File: src/rtl/imem_pkg.sv
// Shared types and helpers for the instruction memory loader/sequencer.
// Parity storage is enabled by defining IMEM_PARITY_EN.
package imem_pkg;

   localparam int DEFAULT_DEPTH  = 64;
   localparam int DEFAULT_DATA_W = 32;
   localparam int MAX_DATA_W     = 64;

   typedef enum logic [1:0] {
      ST_IDLE,
      ST_LOAD,
      ST_RUN,
      ST_DONE
   } state_e;

   // Even parity: the returned bit makes the total count of ones even.
   function automatic logic even_parity(input logic [MAX_DATA_W-1:0] d);
      return ^d;
   endfunction

endpackage

File: src/rtl/imem_ram.sv
// Instruction storage: synchronous write, asynchronous read, no reset.
// The word width includes the parity bit when IMEM_PARITY_EN is defined.
module imem_ram #(
   parameter int DEPTH  = 64,
   parameter int ADDR_W = 6,
   parameter int WIDTH  = 32
) (
   input  logic              clk,
   input  logic              we_i,
   input  logic [ADDR_W-1:0] waddr_i,
   input  logic [WIDTH-1:0]  wdata_i,
   input  logic [ADDR_W-1:0] raddr_i,
   output logic [WIDTH-1:0]  rdata_o
);

   logic [WIDTH-1:0] mem_q [DEPTH];

   always_ff @(posedge clk) begin
      if (we_i) begin
         mem_q[waddr_i] <= wdata_i;
      end
   end

   assign rdata_o = mem_q[raddr_i];

endmodule

File: src/rtl/imem_dma_seq.sv
// Instruction memory with a host load port and a valid/ready issue stream.
// Optional IMEM_PARITY_EN adds per-word even parity, wr_par_flip and par_err.
//
// Issue handshake: a word moves when instr_valid && instr_ready at a rising
// edge; while instr_valid is high and instr_ready low, instr_data/instr_addr
// are held. Write port: a word is written when wr_valid && wr_ready.
module imem_dma_seq
   import imem_pkg::*;
#(
   parameter int DEPTH  = DEFAULT_DEPTH,
   parameter int ADDR_W = $clog2(DEPTH),
   parameter int DATA_W = DEFAULT_DATA_W
) (
   input  logic              clk,
   input  logic              rst,
   input  logic              load_req,
   output logic              load_ack,
   input  logic              wr_valid,
   output logic              wr_ready,
   input  logic [ADDR_W-1:0] wr_addr,
   input  logic [DATA_W-1:0] wr_data,
   input  logic              start,
   input  logic [ADDR_W:0]   prog_len,
   output logic              instr_valid,
   input  logic              instr_ready,
   output logic [DATA_W-1:0] instr_data,
   output logic [ADDR_W-1:0] instr_addr,
   output logic              busy,
   output logic              done,
   output logic              len_err,
`ifdef IMEM_PARITY_EN
   input  logic              wr_par_flip,
   output logic              par_err,
`endif
   output state_e            dbg_state_o
);

`ifdef IMEM_PARITY_EN
   localparam int MEM_W = DATA_W + 1;
`else
   localparam int MEM_W = DATA_W;
`endif

   localparam logic [ADDR_W:0] DEPTH_L = (ADDR_W+1)'(DEPTH);
   localparam logic [ADDR_W:0] ONE_L   = (ADDR_W+1)'(1);

   state_e            state_q;
   logic [ADDR_W:0]   len_q;
   logic [ADDR_W:0]   rd_ptr_q;
   logic              instr_valid_q;
   logic [DATA_W-1:0] instr_data_q;
   logic [ADDR_W-1:0] instr_addr_q;
   logic              load_ack_q;
   logic              wr_ready_q;
   logic              busy_q;
   logic              done_q;
   logic              len_err_q;

   logic              mem_we;
   logic [MEM_W-1:0]  mem_wdata;
   logic [MEM_W-1:0]  mem_rdata;
   logic              out_free;
   logic              words_left;
   logic              bad_len;
   logic              rd_par_bad;

   assign mem_we     = wr_valid && wr_ready_q;
   assign out_free   = !instr_valid_q || instr_ready;
   assign words_left = rd_ptr_q < len_q;
   assign bad_len    = (prog_len == '0) || (prog_len > DEPTH_L);

`ifdef IMEM_PARITY_EN
   logic par_err_q;
   assign mem_wdata  = {even_parity(MAX_DATA_W'(wr_data)) ^ wr_par_flip, wr_data};
   assign rd_par_bad = even_parity(MAX_DATA_W'(mem_rdata[DATA_W-1:0])) != mem_rdata[DATA_W];
   assign par_err    = par_err_q;
`else
   assign mem_wdata  = wr_data;
   assign rd_par_bad = 1'b0;
`endif

   imem_ram #(
      .DEPTH  (DEPTH),
      .ADDR_W (ADDR_W),
      .WIDTH  (MEM_W)
   ) u_ram (
      .clk     (clk),
      .we_i    (mem_we),
      .waddr_i (wr_addr),
      .wdata_i (mem_wdata),
      .raddr_i (rd_ptr_q[ADDR_W-1:0]),
      .rdata_o (mem_rdata)
   );

   always_ff @(posedge clk) begin
      if (!rst) begin
         state_q       <= ST_IDLE;
         len_q         <= '0;
         rd_ptr_q      <= '0;
         instr_valid_q <= 1'b0;
         instr_data_q  <= '0;
         instr_addr_q  <= '0;
         load_ack_q    <= 1'b0;
         wr_ready_q    <= 1'b0;
         busy_q        <= 1'b0;
         done_q        <= 1'b0;
         len_err_q     <= 1'b0;
`ifdef IMEM_PARITY_EN
         par_err_q     <= 1'b0;
`endif
      end else begin
         case (state_q)
            ST_IDLE: begin
               if (load_req) begin
                  state_q    <= ST_LOAD;
                  load_ack_q <= 1'b1;
                  wr_ready_q <= 1'b1;
               end else if (start) begin
                  if (bad_len) begin
                     len_err_q <= 1'b1;
                  end else begin
                     len_err_q <= 1'b0;
                     len_q     <= prog_len;
                     rd_ptr_q  <= '0;
                     busy_q    <= 1'b1;
                     state_q   <= ST_RUN;
`ifdef IMEM_PARITY_EN
                     par_err_q <= 1'b0;
`endif
                  end
               end
            end
            ST_LOAD: begin
               if (!load_req) begin
                  state_q    <= ST_IDLE;
                  load_ack_q <= 1'b0;
                  wr_ready_q <= 1'b0;
               end
            end
            ST_RUN: begin
               // Host takeover wins over issuing; no completion pulse on abort.
               if (load_req) begin
                  state_q       <= ST_LOAD;
                  instr_valid_q <= 1'b0;
                  busy_q        <= 1'b0;
                  load_ack_q    <= 1'b1;
                  wr_ready_q    <= 1'b1;
               end else if (out_free) begin
                  if (words_left) begin
                     instr_data_q  <= mem_rdata[DATA_W-1:0];
                     instr_addr_q  <= rd_ptr_q[ADDR_W-1:0];
                     instr_valid_q <= 1'b1;
                     rd_ptr_q      <= rd_ptr_q + ONE_L;
`ifdef IMEM_PARITY_EN
                     if (rd_par_bad) begin
                        par_err_q <= 1'b1;
                     end
`endif
                  end else begin
                     instr_valid_q <= 1'b0;
                     busy_q        <= 1'b0;
                     done_q        <= 1'b1;
                     state_q       <= ST_DONE;
                  end
               end
            end
            ST_DONE: begin
               done_q  <= 1'b0;
               state_q <= ST_IDLE;
            end
            default: begin
               state_q <= ST_IDLE;
            end
         endcase
      end
   end

   assign load_ack    = load_ack_q;
   assign wr_ready    = wr_ready_q;
   assign instr_valid = instr_valid_q;
   assign instr_data  = instr_data_q;
   assign instr_addr  = instr_addr_q;
   assign busy        = busy_q;
   assign done        = done_q;
   assign len_err     = len_err_q;
   assign dbg_state_o = state_q;

`ifndef IMEM_PARITY_EN
   logic unused_par;
   assign unused_par = rd_par_bad;
`endif

endmodule

File: config.mk
export PLATFORM = asap7
export DESIGN_NAME = imem_dma_seq
export DESIGN_NICKNAME = d
export VERILOG_FILES = /design/src/rtl/imem_pkg.sv /design/src/rtl/imem_ram.sv /design/src/rtl/imem_dma_seq.sv
export SDC_FILE = /design/constraint.sdc
export NUM_CORES = 2
export LEC_CHECK = 0
export BUFFER_PORTS_ARGS = -buffer_cell BUFx2_ASAP7_75t_R
export CORE_MARGIN = 1
export CORE_UTILIZATION = 65
export CORNER = WC
export CTS_CLUSTER_DIAMETER = 15
export CTS_CLUSTER_SIZE = 30
export DETAILED_ROUTE_END_ITERATION = 10
export PLACE_DENSITY = 0.84
export SLEW_MARGIN = 20
export SYNTH_ARGS = -nofsm -noshare
export SYNTH_HDL_FRONTEND = slang
export SYNTH_HIERARCHICAL = 1
export SYNTH_MINIMUM_KEEP_SIZE = 0
export SYNTH_SLANG_ARGS = --single-unit
File: constraint.sdc
# times in ps, capacitances in fF
create_clock -name clk -period 1250 [get_ports clk]
set_input_delay 250 -clock clk [delete_from_list [all_inputs] [get_ports clk]]
set_output_delay 250 -clock clk [all_outputs]
set_load 2 [all_outputs]
After elaboration in Yosys (flattened, before gate mapping)
Memories as Yosys holds them, arrays and structs flattened. A register that Yosys moved wholly into a read port is not among the register bits.
Cells that the tools add are included.
- add/sub/neg operators: 1
- $lt $le $gt $ge: 2
- eq/ne operators: 16
- mux-type cells: 35
- bitwise gates (word level): 2
- reduce and logical (&&, ||, !) cells: 21
- operator list (operator ; number):
    $mux W7 ; 6
    $mux W1 ; 17
    $ne A2 B2 Y1 const B ; 8
    $mux W2 ; 7
    $pmux W7 S2 ; 1
    $ne A3 B3 Y1 const B ; 4
    $reduce_and A4 Y1 ; 3
    $pmux W2 S4 ; 1
    $reduce_bool A2 Y1 ; 4
    $add A7 B1 Y7 const B ; 1
    $gt A7 B7 Y1 const B ; 1
    $logic_not A7 Y1 ; 1
    $lt A7 B7 Y1 ; 1
    $reduce_and A7 Y1 ; 1
    $pmux W1 S2 ; 3
    $reduce_and A3 Y1 ; 2
    $reduce_and A6 Y1 ; 1
    $reduce_and A5 Y1 ; 1
    $eq A2 B2 Y1 const B ; 2
    $eq A2 B1 Y1 const B ; 1
    $logic_not A1 Y1 ; 2
    $logic_not A2 Y1 ; 1
    $logic_or A1 B1 Y1 ; 2
    $ne A2 B1 Y1 const B ; 1
    other kinds (4) ; 5
- flip-flop bits (word level): 27
- RAM bits: 2048
- input port bits: 51
- output and inout port bits: 46
- memories kept: 1
- memories (memory ; words ; bits a word ; read ports ; clocked after memory_dff ; wr ports ; line ; source):
    u_ram.mem_q ; 64 ; 32 ; 1 ; 1 ; 1 ; imem_ram.sv:16 ; logic [WIDTH-1:0] mem_q [DEPTH];

Logic depth before layout (Yosys ltp)
- word-level depth: 6
- mapped depth: 15

Modules after synthesis
Netlist, hierarchy kept.
- modules (own cells, without submodules) (module ; times used ; cells each ; area each (sq um) ; sequential area each (sq um)):
    imem_ram ; 1 ; 10719 ; 1357.442 ; 597.197
    imem_dma_seq ; 1 ; 380 ; 45.504 ; 17.204

Worst setup path before layout
No wires, ideal clock.
- path type: register -> register
- start: register rd_ptr_q[0]
- end: register instr_data_q[12], in the netlist instr_data[12] (read register of u_ram.mem_q)
- arrival: 666.5 ps
- slack: 575.0 ps
- stages on the path, launching flop included: 15
- period minus slack after synthesis: 675.0 ps
- cell sequence: DFFHQNx1 > INVx1 > BUFx6f > BUFx6f > BUFx3 > NAND2x1 > OA211x2 > OA21x2 > OR4x1 > AO21x1 > OA211x2 > BUFx2 > OR3x1 > OA211x2 > BUFx2
- cells in the longest elaborated chain, start to end: 2
- ends and longest elaborated chain (element ; line ; source):
    start, declared ; imem_dma_seq.sv:49 ; logic [ADDR_W:0] rd_ptr_q;
    start signal, assigned ; imem_dma_seq.sv:153 ; rd_ptr_q <= rd_ptr_q + ONE_L;
    $lt A7 B7 Y1 ; imem_dma_seq.sv:69 ; assign words_left = rd_ptr_q < len_q;
    $reduce_and A4 Y1 (no line) ; n/a ;
    end, declared ; imem_dma_seq.sv:51 ; logic [DATA_W-1:0] instr_data_q;
Several ways; a longest one is shown, not always the timed one.
A chain may end at the register's enable or synchronous reset.

Worst setup path after layout
- start: register rd_ptr_q[0]
- end: register instr_data_q[29], in the netlist instr_data[29] (read register of u_ram.mem_q)
Same word-level chain as after synthesis.

==> flow_summary.ini <==
[global_routing]
m2_usage = 0.3820
grt_pass1_vias = 83520
grt_usage = 0.1648
grt_pass1_wl_mm = 49.03
m4_usage = 0.04899
grt_max_degree = 113
grt-ovfl-total = 0
use_m3 = 0.3392
busiest_layer = M2

[synth]
synth_cell_types = 41
synthCells = 11100
synth_fp_nets = 11150
synthTopCellsByArea = DFFHQNx1, AO21x1, NOR2x1
synth_seq_cells = 2107
avgSynthCellArea_sq_um = 0.1264
ys.warnings.count = 33
syn_area_sq_um = 1403
ys.flop_type = DFFHQNx1
yosysTopAreaCellShare = 0.4379
synth_area_leader_cell = DFFHQNx1
async_flop_share = 0
ys_seq_area_frac = 0.4379

[die]
core_area_sq_um = 2142
die_h_um = 48.46
fp-row-count = 171
dieArea_sq_um = 2348
dieWidth_um = 48.46
io_pins = 97
initial_core_util = 0.6551

[critical_path]
required_ps = 1372
cp-end-kind = flip-flop
crit_path_frequent_cell = OA211x2
crit_arrival_ps = 1097
slowest_delay_ps = 121
path_max_fanout = 60
timing.rr.end = instr_data[29]
crit_type = flip-flop to flip-flop
crit_chain = INVx4 > INVx13 > BUFx24 > BUFx5 > AO21x1 > AOI211x1 > OR4x1 > OA211x2 > OA211x2 > OR3x1 > OA211x2
worst-r2r-cell-count = 11
path_buf_inv = 4
path_delay_family = buffers and inverters
rr_startpoint = rd_ptr_q[0]
reg2reg_setup_slack_ps = 275
crit_slowest_cell = DFFHQNx1
start_kind = flip-flop

[worst_hold_path]
hold_class = flip-flop to flip-flop
hold_path.startpoint = rd_ptr_q[6]
min_delay_worst_endpoint = rd_ptr_q[6]
holdPathStages = 1

[drt]
wl_mm = 33.76
drc = 0
first_pass_iters = 6
via_count = 95540
ant_nets = 0
drt-vias-per-instance = 8.855
drt_iter0_markers = 2908
wire_per_inst_um = 3.129

[timing]
finalClockSkew_ps = 17.94
max_freq_mhz = 1026
rsz0062_at_grt = false
slew_violations = 32
fin_tns_setup_ps = 0
period_share = 0.7797
tightest_slew_ps = 363.2
max_slew_margin = -0.1349
hold_ws_ps = 88.05
hold_viol = 0
min_period_ps = 974.6
finalSetupViolCount = 0

[status]
status = complete, but fails checks
violations = slew limit

[power_and_ir_drop]
power_leakage_nw = 17850
ir_drop_uv = 1437
total_power_mw = 3.347
p_per_area_nw_per_um2 = 2387

[cells_and_area]
fin_util = 0.6546
layout-drive-gt1-share = 0.1766
fill_cells = 10050
areaGrowthSynthToFinish_pct = -0.06743
diodes = 0
finalNetCount = 10410

[run]
cap_violations = 0

[clock_network]
cts_setup_buffers = 0
cts_tree = done
cts_buffers = 80
clk_latency_ps = 144
cts_root_buf = BUFx16f
h-tree-depth = 3
cts-resized-gates = 0
cts.sinks = 2107
path_clk_slew_ps = 33
max-clock-path-buffers = 3
cts_hold_buf = 0

[placement]
io_buffers = 96
gp_congestion = 0.5983
place_hpwl_mm = 20.28
==> worst register-to-register path, delay by kind of cell, from the launching register on <==
family	cells	stage delay, ps
buffers and inverters	4	389
flip-flops	1	121
AO/OA/AOI/OAI	5	335
AND/OR/NAND/NOR	2	110
==> cell families (layout without fill, tap and decap cells) <==
kind of cell,count (synthesis),after routing,share of synthesized area
AND/OR/NAND/NOR,3571,3571,0.2255
flip-flops,2107,2107,0.4379
XOR/XNOR,2,2,0.0002286
AO/OA/AOI/OAI,3507,3507,0.2501
buffers and inverters,1912,1174,0.08627
==> through the flow <==
stage	setup WS, ps	cells	cell area (sq um)
final	275.4	10790	1402
after CTS	348.0	10760	1394
after detailed placement	364.5	10670	1357
after global routing	297.3	10790	1402
after floorplan	575.0	11100	1403
after global placement	340.0	10670	1356
==> cells in the mapped netlist (all sizes together) (11+ instances only) <==
master,n
OR5,18
AOI211,113
BUF,1153
OAI21,26
AO21,2258
OA211,903
NOR2,2071
AO221,19
AND4,18
OR2,138
INV,759
OA33,11
DFFHQN,2107
NAND2,802
OA21,94
OR4,204
AND2,220
AND3,36
OR3,61
AOI21,35
AO33,28
==> registers in the layout (all words and copies together), names as in the netlist <==
name / count
wr_ready: 1
dbg_state_o: 2
busy: 1
rd_ptr_q: 7
done: 1
u_ram/mem_q: 2048
instr_data: 32
instr_valid: 1
len_err: 1
instr_addr: 6
len_q: 7
==> cells in the final DEF, fill, tap and decap left out, types with 2 or more instances in the layout <==
master,instances
OR3x1,61
OR2x2,138
AO221x1,19
AO21x1,2257
BUFx3,55
BUFx24,78
INVx4,4
AOI21x1,35
AO31x2,2
XNOR2x2,2
BUFx6f,31
INVx1,748
OA21x2,94
OR4x1,204
BUFx2,135
NAND2x1,802
INVx2,3
AO33x2,28
BUFx5,74
AND4x1,18
AND3x1,36
NOR2x1,2071
NOR3x1,2
DFFHQNx1,2107
AOI211x1,113
INVx8,2
OAI21x1,26
BUFx4f,3
BUFx10,5
BUFx16f,28
OA211x2,903
OR5x1,18
AO32x1,10
OA222x2,3
OA33x2,11
BUFx12,2
AND2x2,219
==> worst max-delay path by stage <==
stage                start             end  cells past startpoint
2_1_floorplan  rd_ptr_q[0]  instr_data[12]                     14
6_report       rd_ptr_q[0]  instr_data[29]                     11
3_3_place_gp   rd_ptr_q[1]  instr_data[26]                     10
3_5_place_dp   rd_ptr_q[1]  instr_data[26]                     11
5_1_grt        rd_ptr_q[0]  instr_data[15]                     11
4_1_cts        rd_ptr_q[1]  instr_data[26]                     11
==> routing by layer <==
layer,part of all wire,routed length [um],vias to the layer above
M1,-,-,35220
M2,0.33,11030,51780
M3,0.48,16220,7972
M4,0.16,5475,558
M5,0.030,996,10
M6,0.00021,7,2
M7,0.00062,21,-
==> where the power goes <==
group / internal [mW] / total (mW) / switching (mW)
sequential: 1.80 / 1.91 / 0.102
combinational: 0.231 / 0.433 / 0.192
clock: 0.516 / 1.01 / 0.491
total: 2.54 / 3.35 / 0.784
==> final cells by class <==
type                            instances  area, sq um  area share
Clock inverter                          4        1.035   0.0007384
Clock buffer                           84        35.69     0.02546
Inverter                              759        33.83     0.02413
Tap cell                              428        12.48    0.008902
Timing Repair Buffer                  327        37.05     0.02642
Sequential cell                      2107        614.4      0.4382
Multi-Input combinational cell       7080        667.5      0.4761
(Power assumes the default switching activity.)
